<file path="src/rtl/cpu_pkg.sv">
`default_nettype none
// ============================================================================
// Module      : cpu_pkg
// Description : Shared integer-pipeline types, widths and operand-select helper.
// Revision    : 1.0 - initial release
// ============================================================================
package cpu_pkg;

    localparam int XLEN      = 32;
    localparam int REG_IDX_W = 5;
    localparam int NUM_REGS  = 32;

    typedef logic [REG_IDX_W-1:0] reg_idx_t;
    typedef logic [XLEN-1:0]      xword_t;

    // x0 reads as zero; a same-cycle writeback to the source wins over the file.
    function automatic xword_t select_operand(
        input reg_idx_t rs,
        input logic     wb_valid,
        input reg_idx_t wb_rd,
        input xword_t   wb_data,
        input xword_t   rf_data
    );
        if (rs == '0)
            return '0;
        else if (wb_valid && (wb_rd == rs))
            return wb_data;
        else
            return rf_data;
    endfunction

endpackage
`default_nettype wire

</file>
<file path="src/rtl/operand_fetch_if.sv">
`default_nettype none
// ============================================================================
// Module      : operand_fetch_if
// Description : Decode, register-file, writeback and execute signals of operand fetch.
// Revision    : 1.0 - initial release
// ============================================================================
interface operand_fetch_if
    import cpu_pkg::*;
#(
    parameter int CNT_W = 32
);
    logic             flush;
    logic             id_valid;
    logic             id_ready;
    reg_idx_t         id_rs1;
    reg_idx_t         id_rs2;
    logic             id_rs1_used;
    logic             id_rs2_used;
    reg_idx_t         id_rd;
    logic             id_rd_we;
    logic             rf_r0_valid;
    logic             rf_r1_valid;
    reg_idx_t         rf_r0_ad;
    reg_idx_t         rf_r1_ad;
    xword_t           rf_r0_data;
    xword_t           rf_r1_data;
    logic             wb_valid;
    reg_idx_t         wb_rd;
    xword_t           wb_data;
    logic             rf_w_valid;
    reg_idx_t         rf_w_ad;
    xword_t           rf_w_data;
    logic             ex_valid;
    logic             ex_ready;
    xword_t           ex_rs1_data;
    xword_t           ex_rs2_data;
    reg_idx_t         ex_rd;
    logic             ex_rd_we;
    logic [CNT_W-1:0] stall_cnt;

    modport master (
        output flush, id_valid, id_rs1, id_rs2, id_rs1_used, id_rs2_used, id_rd, id_rd_we,
        output rf_r0_data, rf_r1_data, wb_valid, wb_rd, wb_data, ex_ready,
        input  id_ready, rf_r0_valid, rf_r1_valid, rf_r0_ad, rf_r1_ad,
        input  rf_w_valid, rf_w_ad, rf_w_data,
        input  ex_valid, ex_rs1_data, ex_rs2_data, ex_rd, ex_rd_we, stall_cnt
    );

    modport slave (
        input  flush, id_valid, id_rs1, id_rs2, id_rs1_used, id_rs2_used, id_rd, id_rd_we,
        input  rf_r0_data, rf_r1_data, wb_valid, wb_rd, wb_data, ex_ready,
        output id_ready, rf_r0_valid, rf_r1_valid, rf_r0_ad, rf_r1_ad,
        output rf_w_valid, rf_w_ad, rf_w_data,
        output ex_valid, ex_rs1_data, ex_rs2_data, ex_rd, ex_rd_we, stall_cnt
    );
endinterface
`default_nettype wire

</file>
<file path="src/rtl/operand_scoreboard.sv">
`default_nettype none
// ============================================================================
// Module      : operand_scoreboard
// Description : Busy bit per register with set/clear ports and RAW/WAW hazard queries.
// Revision    : 1.0 - initial release
// ============================================================================
module operand_scoreboard
    import cpu_pkg::*;
(
    input  wire logic                clk,
    input  wire logic                rst,
    input  wire logic                i_set_valid,
    input  wire reg_idx_t            i_set_idx,
    input  wire logic                i_clr_valid,
    input  wire reg_idx_t            i_clr_idx,
    input  wire reg_idx_t            i_rs1,
    input  wire logic                i_rs1_used,
    input  wire reg_idx_t            i_rs2,
    input  wire logic                i_rs2_used,
    input  wire reg_idx_t            i_rd,
    input  wire logic                i_rd_we,
    output logic                     o_hz1,
    output logic                     o_hz2,
    output logic                     o_hzw,
    output logic [NUM_REGS-1:0]      o_busy
);

    logic [NUM_REGS-1:0] r_busy;
    logic [NUM_REGS-1:0] w_set_mask;
    logic [NUM_REGS-1:0] w_clr_mask;
    logic [NUM_REGS-1:0] w_busy_nxt;

    // Set is applied after clear so an index retired and reissued in one cycle stays busy.
    always_comb begin
        w_set_mask = '0;
        w_clr_mask = '0;
        if (i_set_valid && (i_set_idx != '0))
            w_set_mask[i_set_idx] = 1'b1;
        if (i_clr_valid)
            w_clr_mask[i_clr_idx] = 1'b1;
        w_busy_nxt    = (r_busy & ~w_clr_mask) | w_set_mask;
        w_busy_nxt[0] = 1'b0;
    end

    always_ff @(posedge clk) begin
        if (rst)
            r_busy <= '0;
        else
            r_busy <= w_busy_nxt;
    end

    always_comb begin
        o_hz1 = i_rs1_used && r_busy[i_rs1] && !(i_clr_valid && (i_clr_idx == i_rs1));
        o_hz2 = i_rs2_used && r_busy[i_rs2] && !(i_clr_valid && (i_clr_idx == i_rs2));
        o_hzw = i_rd_we && (i_rd != '0) && r_busy[i_rd] && !(i_clr_valid && (i_clr_idx == i_rd));
    end

    assign o_busy = r_busy;

endmodule
`default_nettype wire

</file>
<file path="src/rtl/operand_fetch.sv">
`default_nettype none
// ============================================================================
// Module      : operand_fetch
// Description : Single-stage issue between decode and execute with hazard stall and bypass.
// Revision    : 1.0 - initial release
// ============================================================================
module operand_fetch
    import cpu_pkg::*;
#(
    parameter int CNT_W = 32
)(
    input  wire logic    clk,
    input  wire logic    rst,
    operand_fetch_if.slave bus
);

    logic                w_slot_free;
    logic                w_hz1;
    logic                w_hz2;
    logic                w_hzw;
    logic                w_hazard;
    logic                w_accept;
    logic                w_stall;
    logic [NUM_REGS-1:0] w_busy;

    logic                r_ex_valid;
    xword_t              r_ex_rs1_data;
    xword_t              r_ex_rs2_data;
    reg_idx_t            r_ex_rd;
    logic                r_ex_rd_we;
    logic [CNT_W-1:0]    r_stall_cnt;

    operand_scoreboard u_sb (
        .clk         (clk),
        .rst         (rst),
        .i_set_valid (w_accept && bus.id_rd_we),
        .i_set_idx   (bus.id_rd),
        .i_clr_valid (bus.wb_valid),
        .i_clr_idx   (bus.wb_rd),
        .i_rs1       (bus.id_rs1),
        .i_rs1_used  (bus.id_rs1_used),
        .i_rs2       (bus.id_rs2),
        .i_rs2_used  (bus.id_rs2_used),
        .i_rd        (bus.id_rd),
        .i_rd_we     (bus.id_rd_we),
        .o_hz1       (w_hz1),
        .o_hz2       (w_hz2),
        .o_hzw       (w_hzw),
        .o_busy      (w_busy)
    );

    always_comb begin
        w_slot_free = !r_ex_valid || bus.ex_ready;
        w_hazard    = w_hz1 || w_hz2 || w_hzw;
        w_accept    = bus.id_valid && w_slot_free && !w_hazard && !bus.flush;
        w_stall     = bus.id_valid && w_slot_free && w_hazard && !bus.flush;
    end

    always_ff @(posedge clk) begin
        if (rst) begin
            r_ex_valid    <= 1'b0;
            r_ex_rs1_data <= '0;
            r_ex_rs2_data <= '0;
            r_ex_rd       <= '0;
            r_ex_rd_we    <= 1'b0;
            r_stall_cnt   <= '0;
        end else begin
            if (bus.flush)
                r_ex_valid <= 1'b0;
            else if (w_slot_free)
                r_ex_valid <= w_accept;
            if (w_accept) begin
                r_ex_rs1_data <= select_operand(bus.id_rs1, bus.wb_valid, bus.wb_rd,
                                                bus.wb_data, bus.rf_r0_data);
                r_ex_rs2_data <= select_operand(bus.id_rs2, bus.wb_valid, bus.wb_rd,
                                                bus.wb_data, bus.rf_r1_data);
                r_ex_rd       <= bus.id_rd;
                r_ex_rd_we    <= bus.id_rd_we;
            end
            if (w_stall && (r_stall_cnt != '1))
                r_stall_cnt <= r_stall_cnt + CNT_W'(1);
        end
    end

    assign bus.id_ready    = w_slot_free && !w_hazard && !bus.flush;
    assign bus.rf_r0_valid = bus.id_valid && bus.id_rs1_used;
    assign bus.rf_r1_valid = bus.id_valid && bus.id_rs2_used;
    assign bus.rf_r0_ad    = bus.id_rs1;
    assign bus.rf_r1_ad    = bus.id_rs2;
    assign bus.rf_w_valid  = bus.wb_valid && (bus.wb_rd != '0);
    assign bus.rf_w_ad     = bus.wb_rd;
    assign bus.rf_w_data   = bus.wb_data;
    assign bus.ex_valid    = r_ex_valid;
    assign bus.ex_rs1_data = r_ex_rs1_data;
    assign bus.ex_rs2_data = r_ex_rs2_data;
    assign bus.ex_rd       = r_ex_rd;
    assign bus.ex_rd_we    = r_ex_rd_we;
    assign bus.stall_cnt   = r_stall_cnt;

endmodule
`default_nettype wire

</file>
<file path="src/flat_wrapper.sv">
// flat-port wrapper written by rule: the top's interface ports become plain ports
module operand_fetch_flat import cpu_pkg::*;
#(
    parameter int CNT_W = 32
)
  (clk, rst, bus_flush, bus_id_valid, bus_id_rs1, bus_id_rs2, bus_id_rs1_used, bus_id_rs2_used, bus_id_rd, bus_id_rd_we, bus_rf_r0_data, bus_rf_r1_data, bus_wb_valid, bus_wb_rd, bus_wb_data, bus_ex_ready, bus_id_ready, bus_rf_r0_valid, bus_rf_r1_valid, bus_rf_r0_ad, bus_rf_r1_ad, bus_rf_w_valid, bus_rf_w_ad, bus_rf_w_data, bus_ex_valid, bus_ex_rs1_data, bus_ex_rs2_data, bus_ex_rd, bus_ex_rd_we, bus_stall_cnt);
  operand_fetch_if #(.CNT_W(CNT_W)) bus_i ();
  input  wire logic clk;
  input  wire logic rst;
  input wire logic [$bits(bus_i.flush)-1:0] bus_flush;
  input wire logic [$bits(bus_i.id_valid)-1:0] bus_id_valid;
  input wire logic [$bits(bus_i.id_rs1)-1:0] bus_id_rs1;
  input wire logic [$bits(bus_i.id_rs2)-1:0] bus_id_rs2;
  input wire logic [$bits(bus_i.id_rs1_used)-1:0] bus_id_rs1_used;
  input wire logic [$bits(bus_i.id_rs2_used)-1:0] bus_id_rs2_used;
  input wire logic [$bits(bus_i.id_rd)-1:0] bus_id_rd;
  input wire logic [$bits(bus_i.id_rd_we)-1:0] bus_id_rd_we;
  input wire logic [$bits(bus_i.rf_r0_data)-1:0] bus_rf_r0_data;
  input wire logic [$bits(bus_i.rf_r1_data)-1:0] bus_rf_r1_data;
  input wire logic [$bits(bus_i.wb_valid)-1:0] bus_wb_valid;
  input wire logic [$bits(bus_i.wb_rd)-1:0] bus_wb_rd;
  input wire logic [$bits(bus_i.wb_data)-1:0] bus_wb_data;
  input wire logic [$bits(bus_i.ex_ready)-1:0] bus_ex_ready;
  output wire logic [$bits(bus_i.id_ready)-1:0] bus_id_ready;
  output wire logic [$bits(bus_i.rf_r0_valid)-1:0] bus_rf_r0_valid;
  output wire logic [$bits(bus_i.rf_r1_valid)-1:0] bus_rf_r1_valid;
  output wire logic [$bits(bus_i.rf_r0_ad)-1:0] bus_rf_r0_ad;
  output wire logic [$bits(bus_i.rf_r1_ad)-1:0] bus_rf_r1_ad;
  output wire logic [$bits(bus_i.rf_w_valid)-1:0] bus_rf_w_valid;
  output wire logic [$bits(bus_i.rf_w_ad)-1:0] bus_rf_w_ad;
  output wire logic [$bits(bus_i.rf_w_data)-1:0] bus_rf_w_data;
  output wire logic [$bits(bus_i.ex_valid)-1:0] bus_ex_valid;
  output wire logic [$bits(bus_i.ex_rs1_data)-1:0] bus_ex_rs1_data;
  output wire logic [$bits(bus_i.ex_rs2_data)-1:0] bus_ex_rs2_data;
  output wire logic [$bits(bus_i.ex_rd)-1:0] bus_ex_rd;
  output wire logic [$bits(bus_i.ex_rd_we)-1:0] bus_ex_rd_we;
  output wire logic [$bits(bus_i.stall_cnt)-1:0] bus_stall_cnt;
  assign bus_i.flush = bus_flush;
  assign bus_i.id_valid = bus_id_valid;
  assign bus_i.id_rs1 = bus_id_rs1;
  assign bus_i.id_rs2 = bus_id_rs2;
  assign bus_i.id_rs1_used = bus_id_rs1_used;
  assign bus_i.id_rs2_used = bus_id_rs2_used;
  assign bus_i.id_rd = bus_id_rd;
  assign bus_i.id_rd_we = bus_id_rd_we;
  assign bus_i.rf_r0_data = bus_rf_r0_data;
  assign bus_i.rf_r1_data = bus_rf_r1_data;
  assign bus_i.wb_valid = bus_wb_valid;
  assign bus_i.wb_rd = bus_wb_rd;
  assign bus_i.wb_data = bus_wb_data;
  assign bus_i.ex_ready = bus_ex_ready;
  assign bus_id_ready = bus_i.id_ready;
  assign bus_rf_r0_valid = bus_i.rf_r0_valid;
  assign bus_rf_r1_valid = bus_i.rf_r1_valid;
  assign bus_rf_r0_ad = bus_i.rf_r0_ad;
  assign bus_rf_r1_ad = bus_i.rf_r1_ad;
  assign bus_rf_w_valid = bus_i.rf_w_valid;
  assign bus_rf_w_ad = bus_i.rf_w_ad;
  assign bus_rf_w_data = bus_i.rf_w_data;
  assign bus_ex_valid = bus_i.ex_valid;
  assign bus_ex_rs1_data = bus_i.ex_rs1_data;
  assign bus_ex_rs2_data = bus_i.ex_rs2_data;
  assign bus_ex_rd = bus_i.ex_rd;
  assign bus_ex_rd_we = bus_i.ex_rd_we;
  assign bus_stall_cnt = bus_i.stall_cnt;
  operand_fetch #(.CNT_W(CNT_W)) u_core (.clk(clk), .rst(rst), .bus(bus_i));
endmodule
</file>
<file path="config.mk">
export PLATFORM = ihp-sg13g2
export DESIGN_NAME = operand_fetch_flat
export DESIGN_NICKNAME = d
export VERILOG_FILES = /design/src/rtl/cpu_pkg.sv /design/src/rtl/operand_fetch_if.sv /design/src/rtl/operand_scoreboard.sv /design/src/rtl/operand_fetch.sv /design/src/flat_wrapper.sv
export SDC_FILE = /design/constraint.sdc
export NUM_CORES = 1
export LEC_CHECK = 0
export BUFFER_PORTS_ARGS = -buffer_cell sg13g2_buf_2
export CAP_MARGIN = 20
export CORE_ASPECT_RATIO = 1.2
export CORE_MARGIN = 20
export CORE_UTILIZATION = 40
export DETAILED_ROUTE_END_ITERATION = 16
export PLACE_DENSITY_LB_ADDON = 0.15
export SLEW_MARGIN = 40
export SYNTH_ARGS = -nofsm -noshare
export SYNTH_HDL_FRONTEND = slang
export SYNTH_SLANG_ARGS = --single-unit
</file>
<file path="constraint.sdc">
create_clock -name clk -period 2.4 [get_ports clk]
set_input_delay 0.36 -clock clk [delete_from_list [all_inputs] [get_ports clk]]
set_output_delay 0.36 -clock clk [all_outputs]
set_load 0.005 [all_outputs]
</file>
==> results.cfg, run 1 <==
[timing]
slew_headroom = 0.789
drv_slew = 0
rsz0062_at_grt = no
finalHoldViolations = 0
finalSetupViolations = 0
fin_skew_ps = 11.2
worstMarginPinSlew_ps = 529
layout_min_cycle_time_ps = 2060
finalCritPeriodShare = 0.860
setup-tns-final_ps = 0
worst_slack_ps = 337
clock.fmax_mhz = 485
fanout_violations = 1

[placement]
gp_congestion = 0.586
place_hpwl_um = 33500
dp.cells = 1357
port_buffers = 278
placed_cell_area_mm2 = 0.0186
dp_slack_ps = 108

[die]
rows = 56
tap_cells = 0
initial_core_util = 0.410
core-area_mm2 = 0.0380
die_w_um = 220
pin_count = 279
die_area_mm2 = 0.0564
die_y_um = 256

[grt]
grt_max_degree = 17
grt_pass1_wl_um = 61100
track_usage = 0.0962
grt_antenna_before_repair = 0
gr-total-overflow = 0
grt_pass1_vias = 8266

[worst_setup_path]
crit_type = in2out
crit_chain = buf_2 > buf_2 > mux2_1 > o21ai_1 > nor4_1 > or4_1 > a22oi_1 > buf_1 > and3_1 > buf_2
arrival_ps = 1700
end_kind = primary output
slowest_delay_ps = 190
crit_family = buffers and inverters
cp_data_required_time_ps = 2040
crit_path_frequent_cell = buf_2
cp-start-kind = input port
crit_buf_inv = 4
cp_slowest_cell = mux2_1
path_max_fanout = 8

[synthesis]
avgSynthCellArea_um2 = 16.0
synth_cell_type_count = 33
synth_area_mm2 = 0.0156
synthSimpleGateAreaFrac = 0.208
syn_inst = 973
ys_warn_count = 1
synth_mux_area_frac = 0.142
ys_ff_latch = 134
synthXorXnorAreaFrac = 0.0158
synth_comb_area_leader = simple AND/OR/NAND/NOR gates
ys_seq_area_frac = 0.421
synth_compound_area_frac = 0.118

[drt]
postRouteAntennaNets = 0
wire_per_inst_um = 29.3
firstDrtPassIters = 4
wl_um = 41400
vias = 8124
drt_iter0_drc = 439
avgViaCountPerCell = 5.75
drc = 0

[final_layout]
final_cell_mix = 290 x buf_2, 147 x o21ai_1, 134 x dfrbpq_1, 134 x tiehi, 95 x nand2_1
layout-drive-gt1-share = 0.246
final_common_cell = buf_2
final_nets = 1533
instances_no_fill = 1412
postLayoutCellArea_mm2 = 0.0201
area_growth_pct = 29.3
n_antenna_cell = 0

[cts]
cts_sinks = 134
ctsHoldBuffers = 0
cts.clk_slew.worst_paths_ps = 20
cts_buffers = 49
root_buffer = buf_8
cts_tree = done
clockBufferDepth = 3
postCtsSetupRepairBufs = 0
cts_resized = 0
htree_levels = 5
clkLatencyLatePin_ps = 370

[power_and_ir_drop]
power.leakage_nw = 1230
ir_drop_v = 0.00909
p_sw_frac = 0.178
combinationalPowerShare = 0.084
p_int_w = 0.00534
switchingPower_w = 0.00115
p_total_w = 0.00650
p_seq_frac = 0.481
p_per_area_mw_per_mm2 = 323
clockPowerShare = 0.434

[min_path]
hold_path.class = in2reg

[outcome]
outcome = finished, violations left
violations = fanout limit

[run]
drv_cap = 0
## sequential cells by signal, indices dropped and copies added, names as in the netlist
signal / cells
u_core.bus.ex_rs2_data: 32
u_core.bus.ex_rd: 5
u_core.bus.ex_rd_we: 1
u_core.u_sb.o_busy: 31
u_core.bus.stall_cnt: 32
u_core.bus.ex_valid: 1
u_core.bus.ex_rs1_data: 32
## area by class of cell
class,count,area [um^2]
Fill cell,2192,17900
Multi-Input combinational cell,675,7540
Sequential cell,134,6560
Timing Repair Buffer,386,3370
Clock buffer,49,1500
Tie cell,134,973
Inverter,28,152
Clock inverter,6,32.7
## stage by stage
| step | hold WS, ps | utilization |
|---|---|---|
| after floorplan | 274 | - |
| after detailed placement | 279 | 0.490 |
| final | 124 | 0.530 |
| after CTS | 91.4 | 0.530 |
| after global routing | 83.1 | 0.530 |
| after global placement | 275 | 0.490 |
## worst register-to-register path: cells and delay by family (launching register included)
family / cells / stage delay [ps]
AOI/OAI and AO/OA: 3 / 340
buffers and inverters: 2 / 320
and+or+nand+nor: 4 / 960
DFF: 1 / 260
## power by group through the flow
stage	Sequential (W)	Combinational (W)	Clock [W]
6_report	0.00313	0.000549	0.00282
5_1_grt	0.00313	0.000601	0.00296
4_1_cts	0.00313	0.000549	0.00285
3_5_place_dp	0.00315	0.000546	0
3_3_place_gp	0.00315	0.000545	0
2_1_floorplan	0.00315	0.000323	0
## layer usage
metal   vias to the layer above  track usage  wire [um]
Metal5                        -            0          2
Metal4                        4      0.00180       1230
Metal3                      161        0.150      18400
Metal2                     3745        0.243      21700
Metal1                     4214            -          -
## synthesized netlist by cell type
cell type	n	area [um^2]
dfrbpq_1	134	6560
and2_1	14	127
xnor2_1	5	72.6
and4_1	5	72.6
nor2_1	22	160
buf_8	11	259
nand3_1	91	826
inv_1	28	152
a21o_1	13	165
nand2b_1	9	81.6
a21oi_1	29	263
nand3b_1	6	76.2
o21ai_1	147	1330
nor2b_1	53	481
a221oi_1	4	58.1
nand4_1	11	120
a22oi_1	2	21.7
nor3_2	1	16.3
tiehi	1	7.26
or4_1	3	43.5
or3_1	13	165
nor4_1	9	98.0
nand2_1	95	689
buf_1	81	588
mux2_1	90	1630
nor4_2	3	65.3
nor3_1	12	109
xor2_1	12	174
mux4_1	15	572
or2_1	6	54.4
and3_1	5	63.5
buf_2	29	263
buf_4	14	203
## cell families (layout without fill, tap and decap cells)
group | count (synthesis) | after routing
xor+xnor | 17 | 17
simple gates | 358 | 358
other cells | 1 | 134
flops | 134 | 134
mux | 105 | 105
buf+inv | 163 | 469
compound gates | 195 | 195
## worst paths after layout
kind	start	end	slack (ps)	cells past startpoint
min reg2reg	u_core.bus.ex_rs2_data[9]	u_core.bus.ex_rs2_data[9]	280	2
min	bus_flush	u_core.bus.ex_valid	120	2
max	bus_id_rd[1]	bus_id_ready	340	10
max reg2reg	u_core.bus.stall_cnt[17]	u_core.bus.stall_cnt[3]	400	9
Power figures use the tool's default switching activity.
==> run 2, diff against run 1 <==
==> constraint.sdc (replaced) <==
create_clock -name clk -period 2.4 [get_ports clk]
set_input_delay 0.12 -clock clk [delete_from_list [all_inputs] [get_ports clk]]
set_output_delay 0.12 -clock clk [all_outputs]
set_load 0.005 [all_outputs]
==> results.cfg, run 2 (synthesis results as in run 1) <==
[worst_setup_path]
slowest_delay_ps = 380
crit_chain = dlygate4sd3_1 > buf_2 > buf_1 > nand2_1 > o21ai_1 > nor4_1 > or4_1 > a22oi_1 > nand3_1 > buf_1 > nor2b_1 > nor3_1 > dlygate4sd3_1
end_kind = flip-flop
crit_buf_inv = 5
arrival_ps = 2380
cp_slowest_cell = dlygate4sd3_1
path_max_fanout = 8
startpoint = bus_id_rd[2]
crit_family = buffers and inverters
cp_data_required_time_ps = 2650
cp-start-kind = input port
reg2reg_from = u_core.u_sb.o_busy[24]
crit_type = in2reg

[timing]
finalHoldViolations = 0
finalCritPeriodShare = 0.886
clock.fmax_mhz = 470
fin_skew_ps = 35.8
slew_headroom = 0.766
worstMarginPinSlew_ps = 587
layout_min_cycle_time_ps = 2130
finalSetupViolations = 0
fanout_violations = 1
rsz0062_at_grt = no
hold_ws_ps = 56.2
setup-tns-final_ps = 0
drv_slew = 0

[final_layout]
final_util = 0.576
final_common_cell = buf_2
nFillCells = 2057
postLayoutCellArea_mm2 = 0.0219
regArea_mm2 = 0.00656
multi_input_area_mm2 = 0.00754
instances_no_fill = 1521
final_nets = 1642
area_growth_pct = 40.6
n_antenna_cell = 0
final_cell_mix = 284 x buf_2, 147 x o21ai_1, 134 x dfrbpq_1, 134 x tiehi, 111 x dlygate4sd3_1
layout-drive-gt1-share = 0.224

[run]
drv_cap = 0

[die]
initial_core_util = 0.410
pin_count = 279
tap_cells = 0
die_y_um = 256
core-area_mm2 = 0.0380
rows = 56
die_area_mm2 = 0.0564
die_w_um = 220

[placement]
dp.cells = 1355
place_hpwl_um = 33400
gp_congestion = 0.582
placed_cell_area_mm2 = 0.0186
port_buffers = 278

[drt]
drc = 0
firstDrtPassIters = 4
drt_iter0_drc = 480
vias = 8581
postRouteAntennaNets = 0
wl_um = 43800
avgViaCountPerCell = 5.64
wire_per_inst_um = 28.8

[outcome]
outcome = finished, violations left
violations = fanout limit

[grt]
grt_max_degree = 17
grt_pass1_vias = 8384
track_usage = 0.0974
grt_pass1_wl_um = 62000
grt_antenna_before_repair = 0
gr-total-overflow = 0

[cts]
cts_buffers = 49
cts_tree = done
root_buffer = buf_8
clockBufferDepth = 3
clkLatencyLatePin_ps = 390
cts.clk_slew.worst_paths_ps = 30
cts_sinks = 134
cts_resized = 0
htree_levels = 5

[power_and_ir_drop]
power.leakage_nw = 1170
p_per_area_mw_per_mm2 = 302
ir_drop_v = 0.00495

[min_path]
hold_path.class = in2reg
min_from = bus_rf_r0_data[4]
-- run 2: cell count changes in the layout (fill, tap and decap cells not counted) --
cell,before,now
buf_2,290,284
dlygate4sd3_1,0,111
buf_8,35,33
buf_1,92,97
buf_4,2,3
-- run 2: worst paths after layout --
path | endpoint | slack [ps] | depth (start not counted)
worst max-delay path | u_core.bus.ex_valid | 270 | 13
worst min-delay path | u_core.bus.ex_rs1_data[4] | 60 | 4
worst max register to register | u_core.bus.ex_valid | 390 | 10
worst min register to register | u_core.bus.ex_rs2_data[13] | 280 | 2
-- run 2: layer usage --
layer	vias up	wire, um	global-route usage
Metal1	4425	-	-
Metal2	3967	23600	0.249
Metal5	-	18	0
Metal4	2	1190	0
Metal3	187	19000	0.151
-- run 2: power breakdown --
| part | internal (W) | switching (W) |
|---|---|---|
| Combinational | 0.000353 | 0.000314 |
| Clock | 0.00198 | 0.000837 |
| Sequential | 0.00311 | 0.0000222 |
-- run 2: cell type report --
class	count	share of cell area
Multi-Input combinational cell	675	0.344
Sequential cell	134	0.300
Timing Repair Buffer	495	0.235
Clock buffer	49	0.0687
Tie cell	134	0.0444
Inverter	28	0.00696
Clock inverter	6	0.00149
-- run 2: stage by stage --
step / setup slack, ps / total power (W)
6_report: 273 / 0.00662
3_5_place_dp: 217 / 0.00369
3_3_place_gp: 253 / 0.00369
4_1_cts: 416 / 0.00653
5_1_grt: 165 / 0.00684
2_1_floorplan: 836 / 0.00347
-- run 2: worst min-delay path, delay by kind of cell --
kind	cells	cell delay, ps
mux	1	110
buf+inv	1	60
simple gates	1	40
compound gates	1	60
-- run 2: timing repair --
action / in CTS / in global routing
hold buffers: 4 / 107
setup buffers: 0 / 0
endpoints found under the hold margin: 3 / 61
==> run 3, diff against run 2 <==
HOLD_SLACK_MARGIN = 0.12   (was unset)
==> results.cfg, run 3 (synthesis results as in run 1) <==
[placement]
dp.cells = 1355
dp_slack_ps = 217
gp_congestion = 0.582
place_hpwl_um = 33400
port_buffers = 278

[timing]
finalCritPeriodShare = 0.958
clock.fmax_mhz = 435
drv_slew = 0
setup-tns-final_ps = 0
fin_skew_ps = 37.0
slew_headroom = 0.772
worst_slack_ps = 99.6
finalSetupViolations = 0
worstMarginPinSlew_ps = 572
layout_min_cycle_time_ps = 2300
fanout_violations = 1
rsz0062_at_grt = no
finalHoldViolations = 0

[die]
die_y_um = 256
tap_cells = 0
rows = 56
pin_count = 279
core-area_mm2 = 0.0380
die_area_mm2 = 0.0564
die_w_um = 220
initial_core_util = 0.410

[final_layout]
final_util = 0.588
final_common_cell = buf_2
final_cell_mix = 284 x buf_2, 147 x o21ai_1, 138 x dlygate4sd3_1, 134 x dfrbpq_1, 134 x tiehi
area_growth_pct = 43.5
n_antenna_cell = 0
final_nets = 1670
layout-drive-gt1-share = 0.219
instances_no_fill = 1549

[cts]
cts_resized = 0
cts.clk_slew.worst_paths_ps = 20
root_buffer = buf_8
cts_tree = done
htree_levels = 5
clkLatencyLatePin_ps = 390
cts_buffers = 49
clockBufferDepth = 3
cts_sinks = 134

[min_path]
hold_path.class = in2reg
min_from = bus_id_rd[1]

[worst_setup_path]
cp-start-kind = input port
cp_data_required_time_ps = 2670
path_max_fanout = 8
arrival_ps = 2570
cp_slowest_cell = dlygate4sd3_1
crit_type = in2reg
end_kind = flip-flop
crit_path_frequent_cell = buf_2
slowest_delay_ps = 380
crit_family = buffers and inverters
reg2reg_from = u_core.u_sb.o_busy[24]
crit_chain = dlygate4sd3_1 > buf_2 > buf_1 > nand2_1 > o21ai_1 > nor4_1 > or4_1 > a22oi_1 > nand3_1 > buf_2 > buf_2 > buf_1 > nand3_1 > o21ai_1 > dlygate4sd3_1
crit_buf_inv = 7
startpoint = bus_id_rd[2]

[drt]
vias = 8753
drc = 0
firstDrtPassIters = 4
wl_um = 45100
avgViaCountPerCell = 5.65
wire_per_inst_um = 29.1
postRouteAntennaNets = 0
drt_iter0_drc = 514

[grt]
grt_max_degree = 17
grt_antenna_before_repair = 0
grt_pass1_wl_um = 67300
gr-total-overflow = 0
track_usage = 0.105
grt_pass1_vias = 9032

[power_and_ir_drop]
p_int_w = 0.00547
p_per_area_mw_per_mm2 = 298
switchingPower_w = 0.00118
power.leakage_nw = 1150
combinationalPowerShare = 0.106
clockPowerShare = 0.424
p_seq_frac = 0.470
ir_drop_v = 0.00493
p_sw_frac = 0.178

[outcome]
violations = fanout limit
outcome = finished, violations left

[run]
drv_cap = 0
## run 3: power groups by stage
stage / combinational, W / clock [W] / sequential [W]
6_report: 0.000703 / 0.00282 / 0.00313
5_1_grt: 0.000760 / 0.00299 / 0.00313
4_1_cts: 0.000687 / 0.00285 / 0.00313
3_5_place_dp: 0.000540 / 0 / 0.00315
3_3_place_gp: 0.000538 / 0 / 0.00315
2_1_floorplan: 0.000323 / 0 / 0.00315
## run 3: worst register-to-register path, stage delays in order (launching register included)
cell	delay [ps]
dfrbpq_1	220
mux4_1	210
nand3_1	70
nand2_1	60
or4_1	200
a22oi_1	150
nand3_1	200
buf_2	180
buf_2	130
buf_1	150
nand3_1	80
o21ai_1	50
dlygate4sd3_1	380
## run 3: repair_timing
item,in CTS,in global routing
setup buffers,0,1
hold buffers,136,2
hold endpoints to repair,71,13
setup endpoints to repair,0,1
## run 3: through the flow
step | cell area (um^2) | hold slack (ps) | power, W
after floorplan | 16500 | 179 | 0.00347
after global placement | 18600 | 251 | 0.00369
after detailed placement | 18600 | 250 | 0.00369
after CTS | 22300 | 145 | 0.00667
after global routing | 22400 | 159 | 0.00688
final | 22400 | 255 | 0.00665
## run 3: worst paths after layout
path / endpoint / slack, ps / cells past startpoint
hold / removal: u_core.bus.ex_rd[1] / 250 / 4
hold reg to reg: u_core.bus.ex_rs2_data[20] / 290 / 2
setup / recovery: u_core.bus.ex_rs1_data[31] / 100 / 15
setup reg to reg: u_core.bus.ex_rs1_data[31] / 220 / 12
## run 3: routing by layer
layer	track usage	wire (um)	vias up
Metal2	0.277	24400	4064
Metal1	-	-	4489
Metal3	0.156	19300	197
Metal4	0.00165	1390	3
Metal5	0	18	-
## run 3: cell type report
class | count | area [um^2]
clock buffer | 49 | 1500
clock inverter | 6 | 32.7
fill | 2015 | 15600
inverter | 28 | 152
multi-input combinational | 675 | 7540
sequential | 134 | 6560
tie | 134 | 973
timing repair buffer | 523 | 5580
